This design was run with a modified .lib file in place of the original IHP SG13G2 PDK's. Gate delays, capacitances and power were changed (see the excerpt below), so these are not the results of the original IHP SG13G2. The PDK's .lef, .gds and wire RC files are unchanged.

[config.mk]
export PLATFORM = ihp-sg13g2
export DESIGN_NAME = spi_target_io
export DESIGN_NICKNAME = d
export VERILOG_FILES = /design/src/rtl/spi_target_io.sv
export SDC_FILE = /design/constraint.sdc
export NUM_CORES = 1
export LEC_CHECK = 0
export ABC_AREA = 1
export BUFFER_PORTS_ARGS = -buffer_cell sg13g2_buf_2
export CORE_ASPECT_RATIO = 0.6
export CORE_MARGIN = 18
export CORE_UTILIZATION = 45
export CTS_CLUSTER_SIZE = 8
export DETAILED_ROUTE_END_ITERATION = 10
export LIB_FILES = /design/modified/sg13g2_stdcell_typ_1p20V_25C.lib
export PLACE_DENSITY = 0.75
export SKIP_CTS_REPAIR_TIMING = 1
export SLEW_MARGIN = 40
export SYNTH_ARGS = -nofsm -noshare
export SYNTH_HDL_FRONTEND = slang
export SYNTH_SLANG_ARGS = --single-unit
[constraint.sdc]
create_clock -name clk -period 1.5 [get_ports clk]
set_clock_uncertainty 0.2 [all_clocks]
set_input_delay 0 -clock clk [delete_from_list [all_inputs] [get_ports clk]]
set_output_delay 0 -clock clk [all_outputs]
set_load 0.02 [all_outputs]
[src/rtl/spi_target_io.sv]
// SPI target (mode 0, MSB first, 8-bit frames) exposed as two J1 IO registers.
// SPI pins are resynchronised; the host must keep sck at or below clk/8.
module spi_target_io #(
   parameter logic [15:0] ADDR_DATA = 16'd120,
   parameter logic [15:0] ADDR_STAT = 16'd121,
   parameter logic [7:0]  FILL      = 8'hFF
) (
   input  logic        clk,
   input  logic        resetq,
   input  logic        io_rd,
   input  logic        io_wr,
   input  logic [15:0] mem_addr,
   input  logic [15:0] dout,
   output logic [15:0] io_din,
   input  logic        sck,
   input  logic        cs_n,
   input  logic        mosi,
   output logic        miso,
   output logic        miso_oe,
   output logic        rx_irq
);

   typedef enum logic {
      IDLE,
      ACTIVE
   } state_t;

   state_t     state_q;
   logic [2:0] sck_sync_q;
   logic [2:0] cs_sync_q;
   logic [1:0] mosi_sync_q;
   logic [2:0] bit_cnt_q;
   logic [7:0] rx_shift_q;
   logic [7:0] tx_shift_q;
   logic [7:0] rx_data_q;
   logic [7:0] tx_hold_q;
   logic       rx_valid_q;
   logic       overrun_q;
   logic       underrun_q;
   logic       tx_pending_q;
   logic       miso_q;
   logic       miso_oe_q;

   logic       sck_rise;
   logic       sck_fall;
   logic       cs_fall;
   logic       cs_rise;
   logic       sel_data;
   logic       sel_stat;
   logic       rd_data;
   logic       wr_data;
   logic       wr_stat;
   logic       active;
   logic       byte_done;
   logic       load_tx;
   logic [7:0] rx_byte_d;
   logic [7:0] tx_load_d;
   logic       unused_dout;

   // Bit [1] is the synchronised level, bit [2] the edge-detect history.
   assign sck_rise  = sck_sync_q[1] & ~sck_sync_q[2];
   assign sck_fall  = ~sck_sync_q[1] & sck_sync_q[2];
   assign cs_fall   = ~cs_sync_q[1] & cs_sync_q[2];
   assign cs_rise   = cs_sync_q[1] & ~cs_sync_q[2];

   assign sel_data  = (mem_addr == ADDR_DATA);
   assign sel_stat  = (mem_addr == ADDR_STAT);
   assign rd_data   = io_rd & sel_data;
   assign wr_data   = io_wr & sel_data;
   assign wr_stat   = io_wr & sel_stat;

   assign active    = (state_q == ACTIVE);
   assign byte_done = active & ~cs_rise & sck_rise
                    & (bit_cnt_q == 3'd7);
   assign load_tx   = (~active & cs_fall) | byte_done;

   assign rx_byte_d = {rx_shift_q[6:0], mosi_sync_q[1]};
   assign tx_load_d = tx_pending_q ? tx_hold_q : FILL;

   assign unused_dout = ^dout[15:8];

   always_comb begin
      io_din = 16'd0;
      if (sel_data) begin
         io_din = {8'd0, rx_data_q};
      end else if (sel_stat) begin
         io_din = {11'd0, active, underrun_q, overrun_q,
                   ~tx_pending_q, rx_valid_q};
      end
   end

   assign miso    = miso_q;
   assign miso_oe = miso_oe_q;
   assign rx_irq  = rx_valid_q;

   always_ff @(posedge clk or negedge resetq) begin
      if (!resetq) begin
         state_q      <= IDLE;
         sck_sync_q   <= 3'b000;
         cs_sync_q    <= 3'b111;
         mosi_sync_q  <= 2'b00;
         bit_cnt_q    <= 3'd0;
         rx_shift_q   <= 8'd0;
         tx_shift_q   <= 8'd0;
         rx_data_q    <= 8'd0;
         tx_hold_q    <= 8'd0;
         rx_valid_q   <= 1'b0;
         overrun_q    <= 1'b0;
         underrun_q   <= 1'b0;
         tx_pending_q <= 1'b0;
         miso_q       <= 1'b0;
         miso_oe_q    <= 1'b0;
      end else begin
         sck_sync_q  <= {sck_sync_q[1:0], sck};
         cs_sync_q   <= {cs_sync_q[1:0], cs_n};
         mosi_sync_q <= {mosi_sync_q[0], mosi};

         unique case (state_q)
            IDLE: begin
               if (cs_fall) begin
                  state_q    <= ACTIVE;
                  bit_cnt_q  <= 3'd0;
                  miso_oe_q  <= 1'b1;
                  tx_shift_q <= tx_load_d;
                  miso_q     <= tx_load_d[7];
               end
            end
            ACTIVE: begin
               if (cs_rise) begin
                  state_q   <= IDLE;
                  bit_cnt_q <= 3'd0;
                  miso_oe_q <= 1'b0;
                  miso_q    <= 1'b0;
               end else if (sck_rise) begin
                  rx_shift_q <= rx_byte_d;
                  bit_cnt_q  <= bit_cnt_q + 3'd1;
                  if (byte_done) begin
                     tx_shift_q <= tx_load_d;
                     miso_q     <= tx_load_d[7];
                  end
               end else if (sck_fall && bit_cnt_q != 3'd0) begin
                  tx_shift_q <= {tx_shift_q[6:0], 1'b0};
                  miso_q     <= tx_shift_q[6];
               end
            end
            default: state_q <= IDLE;
         endcase

         if (rd_data) begin
            rx_valid_q <= 1'b0;
         end
         if (byte_done) begin
            rx_data_q  <= rx_byte_d;
            rx_valid_q <= 1'b1;
         end

         // Clears are applied first so a same-cycle set wins.
         if (wr_stat && dout[2]) begin
            overrun_q <= 1'b0;
         end
         if (byte_done && rx_valid_q && !rd_data) begin
            overrun_q <= 1'b1;
         end
         if (wr_stat && dout[3]) begin
            underrun_q <= 1'b0;
         end
         if (load_tx && !tx_pending_q) begin
            underrun_q <= 1'b1;
         end

         if (load_tx) begin
            tx_pending_q <= 1'b0;
         end
         if (wr_data) begin
            tx_hold_q    <= dout[7:0];
            tx_pending_q <= 1'b1;
         end
      end
   end

endmodule
[ihp-sg13g2_excerpts/config.mk]
# Some lines of ihp-sg13g2/config.mk
# A value set with ?= is a default, which the design's own settings replace.
export DONT_USE_CELLS += \
sg13g2_lgcp_1 \
sg13g2_sighold \
sg13g2_slgcp_1 \
sg13g2_dfrbp_2
export CORE_MARGIN ?= 17.5
export PLACE_DENSITY ?= 0.65
export MIN_ROUTING_LAYER    ?= Metal2
export MAX_ROUTING_LAYER    ?= Metal5
[ihp-sg13g2_excerpts/tech.lef]
# Some lines of ihp-sg13g2/lef/sg13g2_tech.lef
LAYER Metal1
  TYPE ROUTING ;
  DIRECTION HORIZONTAL ;
  PITCH 0.42 ;
  WIDTH 0.16 ;
END Metal1
LAYER Metal2
  TYPE ROUTING ;
  DIRECTION VERTICAL ;
  PITCH 0.48 ;
  WIDTH 0.20 ;
END Metal2
LAYER Metal3
  TYPE ROUTING ;
  DIRECTION HORIZONTAL ;
  PITCH 0.42 ;
  WIDTH 0.20 ;
END Metal3
LAYER Metal4
  TYPE ROUTING ;
  DIRECTION VERTICAL ;
  PITCH 0.48 ;
  WIDTH 0.20 ;
END Metal4
LAYER Metal5
  TYPE ROUTING ;
  DIRECTION HORIZONTAL ;
  PITCH 0.42 ;
  WIDTH 0.20 ;
END Metal5
# Some lines of ihp-sg13g2/lef/sg13g2_stdcell.lef
SITE CoreSite
  CLASS CORE ;
  SIZE 0.48 BY 3.78 ;
END CoreSite
[ihp-sg13g2_excerpts/setRC.tcl]
# Some lines of ihp-sg13g2/setRC.tcl
# Resistance in kohm and capacitance in pF, per um of wire. Final timing uses extracted values instead.
set_layer_rc -layer Metal2 -resistance 2.53519E-03 -capacitance 1.69121E-04
set_layer_rc -layer Metal3 -resistance 1.54329E-03 -capacitance 1.82832E-04
set_layer_rc -layer Metal4 -resistance 6.31424E-04 -capacitance 1.66454E-04
set_layer_rc -layer Metal5 -resistance 6.84051E-04 -capacitance 8.57431E-05
set_wire_rc -signal -resistance 2.07259E-03 -capacitance 1.73072E-04
set_wire_rc -clock -resistance 2.48603E-03 -capacitance 1.44812E-04
[ihp-sg13g2_excerpts/modified/cells.lib]
/* modified .lib (not the original values) */
/* An excerpt, not the whole library; the values are the modified ones that the flow read. It holds,
   for a selection of cell families, the type with the most total area after synthesis of the first
   run. Some cells of the worst setup path after synthesis of the first run are included. Delay
   tables are given for some arcs of that path, cut to the rows and columns near its slews and
   loads. The other tables are samples, cut to their first index points. Other cells, attributes and
   tables are omitted. */
/* /design/modified/sg13g2_stdcell_typ_1p20V_25C.lib (modified) */
library (sg13g2_stdcell_typ_1p20V_25C) {
  delay_model : table_lookup;
  capacitive_load_unit (1,pf);
  leakage_power_unit : "1pW";
  time_unit : "1ns";
  voltage_unit : "1V";
  nom_voltage : 1.2;
  power_lut_template (POWER_7x7ds1) {
    variable_1 : input_transition_time;
    variable_2 : total_output_net_capacitance;
  }
  lu_table_template (TIMING_DELAY_7x7ds1) {
    variable_1 : input_net_transition;
    variable_2 : total_output_net_capacitance;
  }
  power_lut_template (passive_POWER_7x1ds1) {
    variable_1 : input_transition_time;
  }
  cell (sg13g2_a21oi_1) {
    area : 9.072;
    cell_leakage_power : 103.029;
    pin (Y) {
      direction : "output";
      function : "!((A1*A2)+B1)";
      max_capacitance : 0.3;
      internal_power () {
        related_pin : "B1";
        rise_power (POWER_7x7ds1) {
          index_1 ("0.0186, 0.0966");
          index_2 ("0.001, 0.0234");
          values ( \
            "0.00233707, 0.00280336", \
            "0.00227512, 0.00254401" \
          );
        }
      }
    }
    pin (A1) {
      direction : "input";
      capacitance : 0.0037674;
    }
    pin (A2) {
      direction : "input";
      capacitance : 0.00381186;
    }
    pin (B1) {
      direction : "input";
      capacitance : 0.00359786;
    }
  }
  cell (sg13g2_a21oi_2) {
    area : 14.5152;
    pin (Y) {
      direction : "output";
      function : "!((A1*A2)+B1)";
      max_capacitance : 0.6;
      timing () {
        related_pin : "A1";
        timing_sense : negative_unate;
        timing_type : combinational;
        cell_rise (TIMING_DELAY_7x7ds1) {
          index_1 ("0.0186, 0.0966");
          index_2 ("0.001, 0.0468");
          values ( \
            "0.0332976, 0.139246", \
            "0.0524924, 0.164497" \
          );
        }
      }
    }
    pin (A1) {
      direction : "input";
      capacitance : 0.0072663;
    }
    pin (A2) {
      direction : "input";
      capacitance : 0.00760035;
    }
    pin (B1) {
      direction : "input";
      capacitance : 0.00705014;
    }
  }
  cell (sg13g2_buf_1) {
    area : 7.2576;
    cell_leakage_power : 58.468;
    pin (X) {
      direction : "output";
      function : "A";
      max_capacitance : 0.3;
    }
    pin (A) {
      direction : "input";
      capacitance : 0.00239919;
    }
  }
  cell (sg13g2_buf_2) {
    area : 9.072;
    pin (X) {
      direction : "output";
      function : "A";
      max_capacitance : 0.6;
      timing () {
        related_pin : "A";
        timing_sense : positive_unate;
        timing_type : combinational;
        cell_fall (TIMING_DELAY_7x7ds1) {
          index_1 ("0.0186, 0.0966");
          index_2 ("0.001, 0.0468");
          values ( \
            "0.0299134, 0.0600583", \
            "0.0476911, 0.078473" \
          );
        }
      }
    }
    pin (A) {
      direction : "input";
      capacitance : 0.00277642;
    }
  }
  cell (sg13g2_dfrbpq_1) {
    area : 48.9888;
    cell_leakage_power : 285.889;
    pin (Q) {
      direction : "output";
      function : "IQ";
      max_capacitance : 0.3;
      timing () {
        related_pin : "CLK";
        timing_sense : non_unate;
        timing_type : rising_edge;
        cell_rise (TIMING_DELAY_7x7ds1) {
          index_1 ("0.0186, 0.0966");
          index_2 ("0.001, 0.0234");
          values ( \
            "0.118797, 0.168383", \
            "0.147351, 0.197374" \
          );
        }
      }
    }
    pin (CLK) {
      direction : "input";
      capacitance : 0.00282507;
      internal_power () {
        rise_power (passive_POWER_7x1ds1) {
          index_1 ("0.0186, 0.0966, 0.174");
          values ( \
            "0.0114887, 0.0110869, 0.0111144" \
          );
        }
      }
    }
    pin (D) {
      direction : "input";
      capacitance : 0.00144801;
    }
    pin (RESET_B) {
      direction : "input";
      capacitance : 0.00518839;
    }
    ff (IQ,IQN) {
      clear : "RESET_B'";
      clocked_on : "CLK";
      next_state : "D";
    }
  }
  cell (sg13g2_inv_1) {
    area : 5.4432;
    cell_leakage_power : 31.5016;
    pin (Y) {
      direction : "output";
      function : "!(A)";
      max_capacitance : 0.3;
      timing () {
        related_pin : "A";
        timing_sense : negative_unate;
        timing_type : combinational;
        cell_fall (TIMING_DELAY_7x7ds1) {
          index_1 ("0.0186, 0.0966, 0.174");
          index_2 ("0.001, 0.0234");
          values ( \
            "0.0174977, 0.0634904", \
            "0.0349221, 0.103708", \
            "0.044358, 0.133668" \
          );
        }
      }
    }
    pin (A) {
      direction : "input";
      capacitance : 0.00358431;
    }
  }
  cell (sg13g2_mux2_1) {
    area : 18.144;
    cell_leakage_power : 137.95;
    pin (X) {
      direction : "output";
      function : "(!S*A0)+(S*A1)";
      max_capacitance : 0.3;
      timing () {
        related_pin : "A0";
        timing_sense : positive_unate;
        timing_type : combinational;
        cell_rise (TIMING_DELAY_7x7ds1) {
          index_1 ("0.0186, 0.0966");
          index_2 ("0.001, 0.0234, 0.039");
          values ( \
            "0.043547, 0.0824729, 0.10694", \
            "0.0631221, 0.102231, 0.126752" \
          );
        }
      }
    }
    pin (A0) {
      direction : "input";
      capacitance : 0.0025303;
    }
    pin (A1) {
      direction : "input";
      capacitance : 0.002625;
    }
    pin (S) {
      direction : "input";
      capacitance : 0.00459578;
    }
  }
  cell (sg13g2_nand2_1) {
    area : 7.2576;
    cell_leakage_power : 56.8719;
    pin (Y) {
      direction : "output";
      function : "!(A*B)";
      max_capacitance : 0.3;
      timing () {
        related_pin : "A";
        timing_sense : negative_unate;
        timing_type : combinational;
        cell_fall (TIMING_DELAY_7x7ds1) {
          index_1 ("0.0186, 0.0966");
          index_2 ("0.001, 0.0234");
          values ( \
            "0.0223105, 0.0918651", \
            "0.0391691, 0.122543" \
          );
        }
      }
    }
    pin (A) {
      direction : "input";
      capacitance : 0.00334768;
    }
    pin (B) {
      direction : "input";
      capacitance : 0.00345462;
    }
  }
  cell (sg13g2_nor2_1) {
    area : 7.2576;
    cell_leakage_power : 72.9727;
    pin (Y) {
      direction : "output";
      function : "!(A+B)";
      max_capacitance : 0.3;
      timing () {
        related_pin : "A";
        timing_sense : negative_unate;
        timing_type : combinational;
        cell_rise (TIMING_DELAY_7x7ds1) {
          index_1 ("0.0186, 0.0966");
          index_2 ("0.001, 0.0234");
          values ( \
            "0.0264272, 0.108938", \
            "0.0413347, 0.128545" \
          );
        }
      }
      internal_power () {
        related_pin : "B";
        rise_power (POWER_7x7ds1) {
          index_1 ("0.0186, 0.0966, 0.174");
          index_2 ("0.001, 0.0234");
          values ( \
            "0.00300584, 0.00356805", \
            "0.00289359, 0.00322721", \
            "0.00310094, 0.00319745" \
          );
        }
      }
    }
    pin (A) {
      direction : "input";
      capacitance : 0.00264539;
    }
    pin (B) {
      direction : "input";
      capacitance : 0.00253958;
    }
  }
  cell (sg13g2_o21ai_1) {
    area : 9.072;
    cell_leakage_power : 131.706;
    pin (Y) {
      direction : "output";
      function : "!((A1+A2)*B1)";
      max_capacitance : 0.3;
      timing () {
        related_pin : "A1";
        timing_sense : negative_unate;
        timing_type : combinational;
        cell_rise (TIMING_DELAY_7x7ds1) {
          index_1 ("0.0186, 0.0966");
          index_2 ("0.001, 0.0234, 0.039");
          values ( \
            "0.0601573, 0.201264, 0.297886", \
            "0.0858135, 0.230429, 0.327305" \
          );
        }
      }
    }
    pin (A1) {
      direction : "input";
      capacitance : 0.00401214;
    }
    pin (A2) {
      direction : "input";
      capacitance : 0.00397531;
    }
    pin (B1) {
      direction : "input";
      capacitance : 0.00381946;
    }
  }
  cell (sg13g2_tielo) {
    area : 7.2576;
    cell_leakage_power : 34.7088;
    pin (L_LO) {
      direction : "output";
      function : "0";
    }
  }
}
The following results are with the modified .lib, not the original.
Word-level counts from Yosys, hierarchy flattened:

Index checks and enable logic that the tools add are counted.

* mux-type cells: 33
* reductions and logical operators: 18
* equal/unequal tests: 11
* bitwise logic cells: 19
* div/mod/pow operators: 0
* $lt $le $gt $ge: 0
* $add $sub $neg: 1
* shift-type cells: 0
* multiply operators: 0

Operator list (count)
* $mux W7: 5
* $eq A16 B7 Y1 const B: 2
* $mux W1: 17
* $mux W16: 1
* $pmux W7 S2: 1
* $and A1 B1 Y1: 11
* $mux W3: 3
* $mux W8: 1
* $reduce_bool A2 Y1: 4
* $not A1 Y1: 7
* $logic_and A1 B1 Y1: 6
* $ne A3 B1 Y1 const B: 2
* $pmux W1 S2: 3
* $pmux W3 S2: 1
* $reduce_and A3 Y1: 2
* $mux W5: 1
* $ne A2 B2 Y1 const B: 2
* $ne A4 B1 Y1 const B: 1
* $ne A4 B2 Y1 const B: 1
* $reduce_and A2 Y1: 2
* $reduce_and A4 Y1: 1
* $add A3 B1 Y3 const B: 1
* $eq A3 B3 Y1 const B: 1
* $ne A3 B2 Y1 const B: 1
* 4 further kinds: 5

* output and inout bits: 19
* memories kept: 0
* logic and storage cells: 97
* bits in registers: 48
* input bits: 39
* RAM bits: 0
* latch bits: 0
* bits in read-only memories: 0

Logic depth before layout (Yosys ltp):

Gate-level depths: netlist of the first run.

* depth in word-level cells: 10
* gate-level depth with buffers: 9
* depth with buffers taken out: 8

Least setup slack after synthesis of the first run:

Ideal clock, no wire load.

* path kind: reg-to-reg
* start: reg cs_sync_q[1]
* end: reg overrun_q
* path slack: 0.687 ns
* stages on the path, launching flop included: 10
* library setup time: 0.086 ns
* period minus slack after synthesis: 0.813 ns
* data arrival time: 0.527 ns
* buffers on the path: 1
* data required time: 1.214 ns
* cell sequence: dfrbpq_1 inv_1 a21oi_2 nand3_1 buf_2 inv_1 nand2_1 nor2_1 nor2_1 inv_1

* word-level cells in the longest chain between the ends: 8
* elaborated cells on any way between the ends: 9
* classes of those cells: mux: 1; bitwise: 5; reduce/logical: 3

RTL lines
* from (decl): RTL line 30 `logic [2:0] cs_sync_q;`
* from (signal assigned): RTL line 115 `cs_sync_q <= {cs_sync_q[1:0], cs_n};`
* $and A1 B1 Y1 *: RTL line 64 `assign cs_rise = cs_sync_q[1] & ~cs_sync_q[2];`
* $not A1 Y1 (no source line) *
* $and A1 B1 Y1 * (2 in series): RTL line 73 `assign byte_done = active & ~cs_rise & sck_rise`
* $and A1 B1 Y1 *: RTL line 74 `& (bit_cnt_q == 3'd7);`
* $logic_and A1 B1 Y1 * (2 in series): RTL line 161 `if (byte_done && rx_valid_q && !rd_data) begin`
* $mux W1 / $reduce_bool A2 Y1 (equally long branches)
* to (signal assigned): RTL line 108 `overrun_q <= 1'b0;`
* to (signal assigned): RTL line 159 `overrun_q <= 1'b0;`
* to (signal assigned): RTL line 162 `overrun_q <= 1'b1;`
* to (decl): RTL line 38 `logic overrun_q;`

Every way passes the cells marked *; elsewhere a longest branch is shown, timed or not.
A chain may end at the register's enable or synchronous reset.

Final worst setup path of the first run:

* start: in mem_addr[9]
* end: reg tx_hold_q[1]

* word-level cells in the longest chain between the ends: 2

RTL lines
* from (decl): RTL line 12 `input logic [15:0] mem_addr,`
* $eq A16 B7 Y1: RTL line 66 `assign sel_data = (mem_addr == ADDR_DATA);`
* $and A1 B1 Y1: RTL line 69 `assign wr_data = io_wr & sel_data;`
* to (signal assigned): RTL line 175 `tx_hold_q <= dout[7:0];`
* to (decl): RTL line 36 `logic [7:0] tx_hold_q;`

Every way passes these cells.

Cells and area after synthesis of the first run, for the excerpt's cell types:

Instances and area
* dfrbpq_1: count 48, area of all instances 2351.5 um^2
* nor2_1: count 70, area of all instances 508.0 um^2
* a21oi_1: count 28, area of all instances 254.0 um^2
* inv_1: count 43, area of all instances 234.1 um^2
* nand2_1: count 25, area of all instances 181.4 um^2
* o21ai_1: count 12, area of all instances 108.9 um^2
* buf_1: count 11, area of all instances 79.8 um^2
* buf_2: count 3, area of all instances 27.2 um^2
* mux2_1: count 1, area of all instances 18.1 um^2
* a21oi_2: count 1, area of all instances 14.5 um^2
* tielo: count 1, area of all instances 7.3 um^2
* other types (12): count 53, area of all instances 518.9 um^2
* all cells: count 296, area of all instances 4303.8 um^2

Slew, load and delay along the worst setup path after synthesis of the first run:

Ideal clock, no wire load.

* path kind: reg-to-reg
* clock arrival at the launching flip-flop: 0.0000 ns

Arcs
* dfrbpq_1: arc CLK->Q, transitions rise->rise, slew at the input 0.0000 ns, load 0.0115 pF, cell delay 0.1353 ns, arrival at the output 0.1353 ns
* inv_1: arc A->Y, transitions rise->fall, slew at the input 0.0438 ns, load 0.0135 pF, cell delay 0.0530 ns, arrival at the output 0.1883 ns
* a21oi_2: arc A1->Y, transitions fall->rise, slew at the input 0.0451 ns, load 0.0217 pF, cell delay 0.0886 ns, arrival at the output 0.2768 ns
* nand3_1: arc A->Y, transitions rise->fall, slew at the input 0.0905 ns, load 0.0027 pF, cell delay 0.0583 ns, arrival at the output 0.3351 ns
* buf_2: arc A->X, transitions fall->fall, slew at the input 0.0444 ns, load 0.0293 pF, cell delay 0.0546 ns, arrival at the output 0.3897 ns
* inv_1: arc A->Y, transitions fall->rise, slew at the input 0.0280 ns, load 0.0060 pF, cell delay 0.0334 ns, arrival at the output 0.4231 ns
* nand2_1: arc A->Y, transitions rise->fall, slew at the input 0.0301 ns, load 0.0027 pF, cell delay 0.0301 ns, arrival at the output 0.4532 ns
* nor2_1: arc A->Y, transitions fall->rise, slew at the input 0.0266 ns, load 0.0026 pF, cell delay 0.0340 ns, arrival at the output 0.4872 ns
* nor2_1: arc A->Y, transitions rise->fall, slew at the input 0.0259 ns, load 0.0035 pF, cell delay 0.0212 ns, arrival at the output 0.5084 ns
* inv_1: arc A->Y, transitions fall->rise, slew at the input 0.0147 ns, load 0.0014 pF, cell delay 0.0183 ns, arrival at the output 0.5267 ns

* data arrival time: 0.5267 ns
* data required time: 1.2141 ns
* path slack: 0.6874 ns

The following results are with the modified .lib, not the original.
==> results of run 1 <==
==> metrics by stage <==
| stage | worst slack, ns | std cells | util (%) | power, µW | hold WS, ns |
|---|---|---|---|---|---|
| after floorplan | 0.687 | 303 | - | 2430 | -0.176 |
| after global placement | 0.494 | 344 | 52.3 | 2540 | -0.147 |
| after detailed placement | 0.440 | 344 | 52.3 | 2550 | -0.147 |
| after CTS | 0.436 | 353 | 53.7 | 3080 | -0.259 |
| after global routing | 0.0872 | 398 | 61.9 | 3260 | -0.0529 |
| final | 0.126 | 398 | 61.9 | 3140 | -0.0567 |
==> cells in the mapped netlist (all sizes together) <==
master,n,area (µm²)
nand3,7,63.5
nand3b,1,12.7
nor4,1,21.8
tielo,1,7.26
o21ai,12,109
nor2b,17,158
a21oi,29,269
nor2,75,562
nand2,27,203
nand2b,5,45.4
dfrbpq,48,2350
inv,46,259
nor3,12,116
mux2,1,18.1
buf,14,107
==> final cells by class <==
class,instances,area [µm²],share of cell area [%]
Clock buffer,9,131,2.34
Inverter,46,259,4.64
Multi-Input combinational cell,187,1580,28.3
Sequential cell,48,2350,42.1
Tie cell,8,58.1,1.04
Timing Repair Buffer,100,1210,21.6
==> worst paths after layout <==
path                                from       endpoint  slack (ns)
max in group asynchronous         resetq  sck_sync_q[1]        0.78
setup / recovery             mem_addr[9]   tx_hold_q[1]        0.13
min in group asynchronous         resetq        miso_oe        0.01
hold / removal             sck_sync_q[0]  sck_sync_q[1]       -0.06
setup reg to reg            cs_sync_q[1]      overrun_q        0.35
hold reg to reg            sck_sync_q[0]  sck_sync_q[1]       -0.06
==> worst register-to-register path: stages, from the launching register on <==
cell and delay (ns):
dfrbpq_1 0.16, inv_1 0.07, a21oi_2 0.11, nand3_1 0.16
inv_1 0.07, nand2_1 0.04, nor2_1 0.04, nor2_1 0.02
dlygate4sd3_1 0.18, inv_1 0.02
==> routing by layer <==
metal	track usage, %	up-vias	share of wire (%)
Metal1	-	1144	-
Metal4	0	0	2.7
Metal5	0	-	0
Metal2	13.3	922	53
Metal3	10.2	50	44
==> registers in the layout, summed over array words and instances, names as in the netlist, 2 cells and up <==
signal       count
bit_cnt_q        3
cs_sync_q        3
mosi_sync_q      2
rx_data_q        8
rx_shift_q       7
sck_sync_q       3
tx_hold_q        8
tx_shift_q       7
==> logic make-up after synthesis <==
kind of cell / Yosys count / share of synthesized area, %
buffers and inverters: 60 / 8.52
and+or+nand+nor: 145 / 27.5
DFF: 48 / 54.6
other: 1 / 0.169
muxes: 1 / 0.422
AOI/OAI and AO/OA: 41 / 8.77
==> power by group <==
part           switching [µW]  total, µW  internal [µW]
sequential               76.1       2150           2080
combinational             210        452            242
clock                     270        530            260
total                     556       3140           2580
==> flow_summary_export.csv, run 1 <==
group,metric,value,unit
layout,nFillCells,466,
sta,rsz0062_at_grt,"false",
outcome,status,"complete, but fails checks",
place,portBuffers,41,
synth,yosysSeqAreaShare,54.6,%
sta,final.setup.tns,0,ns
routing,avgRoutedWirePerCell,21.3,µm
routing,drc,0,
global_route,grt_overflow,0,
routing,wl_metal4,228,µm
clocking,cts_sinks,48,
routing,vias,2116,
clocking,clockBufferDepth,2,
run,drv_cap,0,
floorplan,design.core.area,0.00903,mm²
min_path,hold_path_depth,0,
layout,antenna_cells,0,
worst_setup_path,crit_path_end_kind,"register",
place,place_area,0.00472,mm²
worst_setup_path,worstPathRequired,1.32,ns
worst_setup_path,cp_slowest_cell,"dlygate4sd3_1",
sta,holdWs,-0.0567,ns
floorplan,ios,58,
place,globalplace.congestion,0.486,
outcome,violations,"negative hold slack",
clocking,cts_buffers,9,
synth,avgSynthCellArea,14.5,µm²
worst_setup_path,cpPeakStageDelay,0.20,ns
worst_setup_path,crit_top_cell,"dlygate4sd3_1",
layout,finalInstanceArea,0.00559,mm²
floorplan,num_rows,19,
routing,ant_nets,0,
floorplan,start_util,47.6,%
worst_setup_path,crit_buf_inv,7,
global_route,grt_pass1_vias,2081,
power_and_ir_drop,p_per_area,561,mW/mm²
worst_setup_path,reg2reg_depth,9,
worst_setup_path,path_cells,"dlygate4sd3_1 > buf_2 > nor4_2 > dlygate4sd3_1 > nand2_2 > dlygate4sd3_1 > nor3_2 > inv_4 > buf_1 > nor2_1 > nor2_1 > dlygate4sd3_1",
worst_setup_path,crit_fanout,8,
clocking,clkTransAtPathRegs,0.02,ns
floorplan,fp.dieW,162,µm
min_path,worstHoldPathType,"reg -> reg",
synth,yosysWarnings,1,
synth,synth_area,0.00430,mm²
global_route,grt_max_degree,9,
routing,wl_metal3,3760,µm
power_and_ir_drop,ir_worst_vdd,5.49,mV
routing,routed_wl,8490,µm
routing,drtPass1Iterations,4,
layout,layout_common_cells,"nor2_1 (70), dfrbpq_1 (48), dlygate4sd3_1 (45), inv_1 (43), buf_2 (41)",
sta,fmax,0.728,GHz
sta,fin_crit_sh,91.6,%
place,dp_hpwl,5930,µm
sta,period_needed,1.37,ns
clocking,cts-root-buf,"buf_4",
sta,drv_slew,0,
global_route,grt_pass1_wl,11700,µm
global_route,grt_antenna_before_repair,0,
power_and_ir_drop,p_leak,0.154,µW
layout,final_nets,439,
worst_setup_path,start_kind,"input pin",
synth,synth_cells,296,
floorplan,dieHeight,112,µm
sta,worstMarginPinSlew,0.238,ns
sta,max_slew_margin,90.5,%
worst_setup_path,critPathArrivalTime,1.19,ns
floorplan,dieArea,0.0181,mm²
clocking,htree_levels,3,
floorplan,tap_cells,0,
clocking,clk_latency,0.11,ns
layout,syn_to_final_growth,29.8,%
layout,drive_gt1_share,16.1,%
sta,setup_viol,0,
worst_setup_path,crit_type,"in -> reg",
sta,finalHoldViolCount,1,
synth,synth-seq-cells,48,
routing,drt-metal2-wl,4500,µm
routing,drtIter0Drc,124,
routing,vias_per_cell,5.32,
clocking,cts_tree,"done",
sta,drv_fanout,0,
global_route,grt_use_total,5.77,%
worst_setup_path,cp.depth,12,
layout,layout_commonest_cell,"nor2_1",
worst_setup_path,critPathTopFamily,"buffers and inverters",
synth,yosys.cell_types.count,23,
Note: power is estimated with default switching activity, not from simulation.
==> run 2, diff against run 1 <==
==> constraint.sdc (replaced) <==
create_clock -name clk -period 1.4 [get_ports clk]
set_clock_uncertainty 0.2 [all_clocks]
set_input_delay 0 -clock clk [delete_from_list [all_inputs] [get_ports clk]]
set_output_delay 0 -clock clk [all_outputs]
set_load 0.02 [all_outputs]
The following results are with the modified .lib, not the original.
==> flow_summary_export.csv, run 2 (synthesized netlist as in run 1, its figures left out) <==
group,metric,value,unit
clocking,clockBufferDepth,2,
layout,drive_gt1_share,15.9,%
worst_setup_path,setup.worst_path.end,"tx_hold_q[3]",
global_route,grt_overflow,0,
worst_setup_path,crit_fanout,8,
worst_setup_path,crit_path_end_kind,"register",
worst_setup_path,cp_slowest_cell,"dlygate4sd3_1",
floorplan,design.core.area,0.00903,mm²
power_and_ir_drop,p_leak,0.151,µW
floorplan,dieArea,0.0181,mm²
sta,setup_viol,0,
sta,period_needed,1.35,ns
routing,drtPass1Iterations,4,
worst_setup_path,crit_buf_inv,7,
clocking,cts_tree,"done",
worst_setup_path,worstPathRequired,1.22,ns
sta,rsz0062_at_grt,"false",
layout,syn_to_final_growth,31.3,%
layout,layout_commonest_cell,"nor2_1",
routing,drtIter0Drc,108,
sta,drv_slew,0,
floorplan,tap_cells,0,
floorplan,start_util,47.6,%
layout,antenna_cells,0,
clocking,cts_buffers,9,
worst_setup_path,critPathArrivalTime,1.17,ns
clocking,clk_latency,0.11,ns
floorplan,num_rows,19,
sta,finalHoldViolCount,0,
worst_setup_path,crit_top_cell,"dlygate4sd3_1",
place,portBuffers,41,
routing,routed_wl,8600,µm
worst_setup_path,r2r_slack,0.21,ns
layout,regArea,0.00235,mm²
floorplan,fp.dieW,162,µm
layout,final_nets,444,
clocking,cts_sinks,48,
clocking,cts-root-buf,"buf_4",
routing,wl_metal4,215,µm
place,globalplace.congestion,0.480,
power_and_ir_drop,p_per_area,597,mW/mm²
global_route,grt_antenna_before_repair,0,
worst_setup_path,startpoint,"mem_addr[9]",
run,drv_cap,0,
floorplan,dieHeight,112,µm
routing,avgRoutedWirePerCell,21.3,µm
sta,final.setup.tns,0,ns
global_route,grt_pass1_vias,2051,
sta,drv_fanout,0,
worst_setup_path,start_kind,"input pin",
place,place_worst_setup_slack,0.369,ns
layout,nFillCells,464,
floorplan,ios,58,
layout,layout_common_cells,"nor2_1 (70), dfrbpq_1 (48), dlygate4sd3_1 (48), inv_1 (43), buf_2 (41)",
global_route,grt_pass1_wl,12100,µm
power_and_ir_drop,power,3370,µW
routing,ant_nets,0,
worst_setup_path,r2r-start,"cs_sync_q[1]",
worst_setup_path,crit_type,"in -> reg",
sta,fmax,0.742,GHz
sta,fin_crit_sh,96.2,%
worst_setup_path,path_cells,"dlygate4sd3_1 > buf_2 > nor4_2 > dlygate4sd3_1 > nand2_2 > dlygate4sd3_1 > nor3_2 > inv_4 > buf_1 > nor2_1 > nor2_1 > dlygate4sd3_1",
worst_setup_path,critPathTopFamily,"buffers and inverters",
worst_setup_path,reg2reg_depth,9,
min_path,worstHoldPathType,"reg -> reg",
sta,max_slew_margin,89.2,%
layout,multi_input_area,0.00158,mm²
clocking,clkTransAtPathRegs,0.02,ns
routing,wl_metal3,3850,µm
place,dp_hpwl,6090,µm
worst_setup_path,cpPeakStageDelay,0.19,ns
worst_setup_path,cp.depth,12,
power_and_ir_drop,ir_worst_vdd,6.14,mV
clocking,htree_levels,3,
routing,vias,2154,
sta,worstMarginPinSlew,0.270,ns
layout,largestRegisters,"rx_data_q: 8 flops, tx_hold_q: 8 flops",
global_route,grt_max_degree,9,
layout,final_cells,403,
routing,drc,0,
routing,vias_per_cell,5.34,
worst_setup_path,worst_r2r_endpoint,"overrun_q",
outcome,status,"finished, final reports clean",
global_route,grt_use_total,5.97,%
routing,drt-metal2-wl,4530,µm
min_path,worstHoldStart,"miso",
sta,fin_ws,0.0525,ns
place,place_inst,346,
run 2: cell types whose count changed in the layout (fill, tap and decap cells not counted):
cell,before,now
buf_1,14,16
dlygate4sd3_1,45,48
run 2: layer usage:
metal | vias to the layer above | share of wire [%] | GRT usage [%]
Metal5 | - | 0 | 0
Metal4 | 0 | 2.5 | 0
Metal3 | 36 | 45 | 10.7
Metal2 | 965 | 53 | 13.5
Metal1 | 1153 | - | -
run 2: tightest hold or removal path: stages (launching register included):
cell      delay, ns
dfrbpq_1       0.13
nor2_1         0.04
nor2_1         0.02
run 2: worst min path at each step:
stage,endpoint,slack [ns],cells past startpoint
2_1_floorplan,mosi_sync_q[0],-0.18,0
5_1_grt,rx_data_q[0],0.02,1
4_1_cts,mosi_sync_q[0],-0.26,1
6_report,miso,0.01,2
3_3_place_gp,sck_sync_q[0],-0.15,1
3_5_place_dp,sck_sync_q[0],-0.15,1
run 2: report_power, final:
part / internal, µW / switching, µW / total [µW]
Clock: 279 / 290 / 568
Combinational: 264 / 229 / 492
Sequential: 2230 / 84.0 / 2310
Total: 2770 / 602 / 3370
run 2: stage by stage:
stage / hold slack, ns / area (µm²) / util [%]
floorplan: -0.176 / 4350 / -
global placement: -0.147 / 4740 / 52.4
detailed placement: -0.147 / 4740 / 52.4
CTS: -0.261 / 4870 / 53.9
global route: 0.0197 / 5650 / 62.6
finish: 0.0105 / 5650 / 62.6
run 2: layout make-up:
class	count	share of cell area (%)
Clock buffer	9	2.31
Inverter	46	4.59
Multi-Input combinational cell	187	27.9
Sequential cell	48	41.6
Tie cell	8	1.03
Timing Repair Buffer	105	22.5
==> run 3, diff against run 2 <==
--- a/config.mk
+++ b/config.mk
@@ -9,11 +9,11 @@
 export BUFFER_PORTS_ARGS = -buffer_cell sg13g2_buf_2
 export CORE_ASPECT_RATIO = 0.6
 export CORE_MARGIN = 18
-export CORE_UTILIZATION = 45
+export CORE_UTILIZATION = 31
 export CTS_CLUSTER_SIZE = 8
 export DETAILED_ROUTE_END_ITERATION = 10
 export LIB_FILES = /design/modified/sg13g2_stdcell_typ_1p20V_25C.lib
-export PLACE_DENSITY = 0.75
+export PLACE_DENSITY = 0.57
 export SKIP_CTS_REPAIR_TIMING = 1
 export SLEW_MARGIN = 40
 export SYNTH_ARGS = -nofsm -noshare
The following results are with the modified .lib, not the original.
==> flow_summary_export.csv, run 3 (synthesized netlist as in run 1, its figures left out) <==
group,metric,value,unit
routing,routed_wl,7640,µm
worst_setup_path,crit_path_end_kind,"register",
min_path,worstHoldPathType,"reg -> reg",
power_and_ir_drop,combPwrFrac,12.7,%
layout,syn_to_final_growth,27.2,%
routing,avgRoutedWirePerCell,19.8,µm
worst_setup_path,reg2reg_depth,9,
sta,holdWs,-0.0578,ns
worst_setup_path,cp.depth,11,
power_and_ir_drop,switching_power,640,µW
power_and_ir_drop,p_per_area,670,mW/mm²
floorplan,start_util,32.6,%
outcome,status,"complete, but fails checks",
floorplan,fp.dieW,188,µm
routing,ant_nets,0,
worst_setup_path,startpoint,"mem_addr[13]",
outcome,violations,"negative hold slack",
sta,drv_fanout,0,
routing,vias,1981,
layout,largestRegisters,"rx_data_q: 8 flops, tx_hold_q: 8 flops",
global_route,grt_pass1_wl,11800,µm
global_route,grt_antenna_before_repair,0,
worst_setup_path,worst_r2r_endpoint,"overrun_q",
global_route,grt_use_total,4.34,%
place,place_area,0.00472,mm²
sta,period_needed,1.32,ns
routing,drc,0,
layout,final_cells,386,
global_route,grt_overflow,0,
worst_setup_path,crit_top_cell,"dlygate4sd3_1",
layout,layout_common_cells,"nor2_1 (70), dfrbpq_1 (48), inv_1 (43), buf_2 (41), dlygate4sd3_1 (33)",
global_route,grt_max_degree,9,
worst_setup_path,r2r_slack,0.25,ns
worst_setup_path,cp_slowest_cell,"dlygate4sd3_1",
clocking,cts_tree,"done",
power_and_ir_drop,ir_worst_vdd,9.75,mV
worst_setup_path,start_kind,"input pin",
sta,max_slew_margin,90.6,%
power_and_ir_drop,seq_power_share,63.0,%
routing,drtPass1Iterations,4,
floorplan,ios,58,
worst_setup_path,critPathArrivalTime,1.11,ns
power_and_ir_drop,switching_share,17.4,%
worst_setup_path,cpPeakStageDelay,0.19,ns
sta,setup_viol,0,
global_route,grt_pass1_vias,2027,
worst_setup_path,setup.worst_path.end,"tx_hold_q[2]",
worst_setup_path,r2r-start,"cs_sync_q[1]",
worst_setup_path,path_cells,"dlygate4sd3_1 > buf_2 > nor4_2 > dlygate4sd3_1 > nand2_2 > dlygate4sd3_1 > nor3_2 > buf_1 > nor2_1 > nor2_1 > dlygate4sd3_1",
layout,antenna_cells,0,
power_and_ir_drop,p_leak,0.308,µW
sta,fin_crit_sh,94.0,%
floorplan,num_rows,23,
min_path,worstHoldStart,"cs_sync_q[0]",
worst_setup_path,worstPathRequired,1.19,ns
floorplan,dieHeight,127,µm
floorplan,dieArea,0.0239,mm²
power_and_ir_drop,internal-power,3030,µW
layout,drive_gt1_share,16.6,%
clocking,htree_levels,3,
sta,final.setup.tns,0,ns
clocking,clkTransAtPathRegs,0.01,ns
layout,layout_commonest_cell,"nor2_1",
sta,rsz0062_at_grt,"false",
floorplan,design.core.area,0.0132,mm²
clocking,clk_latency,0.08,ns
sta,finalHoldViolCount,1,
sta,fmax,0.760,GHz
place,portBuffers,41,
clocking,cts-root-buf,"buf_8",
routing,vias_per_cell,5.13,
floorplan,tap_cells,0,
worst_setup_path,crit_type,"in -> reg",
clocking,cts_buffers,9,
routing,drtIter0Drc,58,
run,drv_cap,0,
sta,drv_slew,0,
power_and_ir_drop,clock_power_share,24.3,%
clocking,cts_sinks,48,
worst_setup_path,crit_fanout,8,
clocking,clockBufferDepth,2,
place,dp_hpwl,5920,µm
layout,final_nets,427,
sta,worstMarginPinSlew,0.235,ns
worst_setup_path,crit_buf_inv,6,
layout,nFillCells,840,
place,place_inst,344,
place,globalplace.congestion,0.503,
layout,finalInstanceArea,0.00547,mm²
worst_setup_path,critPathTopFamily,"buffers and inverters",
run 3: worst reg2reg max path, stage by stage (launching register included):
cell,delay (ns)
dfrbpq_1,0.16
inv_1,0.07
a21oi_2,0.11
nand3_1,0.17
inv_1,0.07
nand2_1,0.04
nor2_1,0.04
nor2_1,0.02
dlygate4sd3_1,0.18
inv_1,0.02
run 3: worst min-delay path by stage:
stage / to / slack (ns) / cells past startpoint
floorplan: mosi_sync_q[0] / -0.18 / 0
global route: cs_sync_q[1] / -0.06 / 0
detailed placement: mosi_sync_q[0] / -0.15 / 1
CTS: mosi_sync_q[0] / -0.24 / 1
global placement: mosi_sync_q[0] / -0.15 / 1
finish: cs_sync_q[1] / -0.06 / 0
run 3: power groups by stage:
| stage | combinational [µW] | clock, µW | sequential, µW |
|---|---|---|---|
| finish | 468 | 890 | 2310 |
| CTS | 430 | 913 | 2310 |
| global placement | 418 | 0 | 2320 |
| detailed placement | 426 | 0 | 2320 |
| global route | 525 | 959 | 2330 |
| floorplan | 295 | 0 | 2310 |
run 3: stage by stage:
step	total power, µW	hold WS, ns	setup slack, ns	util (%)
2_1_floorplan	2600	-0.176	0.587	-
3_3_place_gp	2730	-0.147	0.397	35.8
6_report	3670	-0.0578	0.0846	41.5
4_1_cts	3660	-0.236	0.372	37.4
5_1_grt	3810	-0.0557	0.0250	41.5
3_5_place_dp	2750	-0.147	0.377	35.8
run 3: cell type report:
type | instances | area, µm² | area share [%]
flip-flops and latches | 48 | 2350 | 43.0
multi-input cells | 187 | 1580 | 28.8
repair buffers | 88 | 1010 | 18.5
inverters | 46 | 259 | 4.74
clock buffers | 9 | 212 | 3.88
tie cells | 8 | 58.1 | 1.06
run 3: metal layers:
layer   GRT usage [%]  wire [µm]  vias to the layer above
Metal1              -          -                     1121
Metal2           9.76       3850                      847
Metal3           7.82       3750                       13
Metal4              0         39                        0
Metal5              0          0                        -
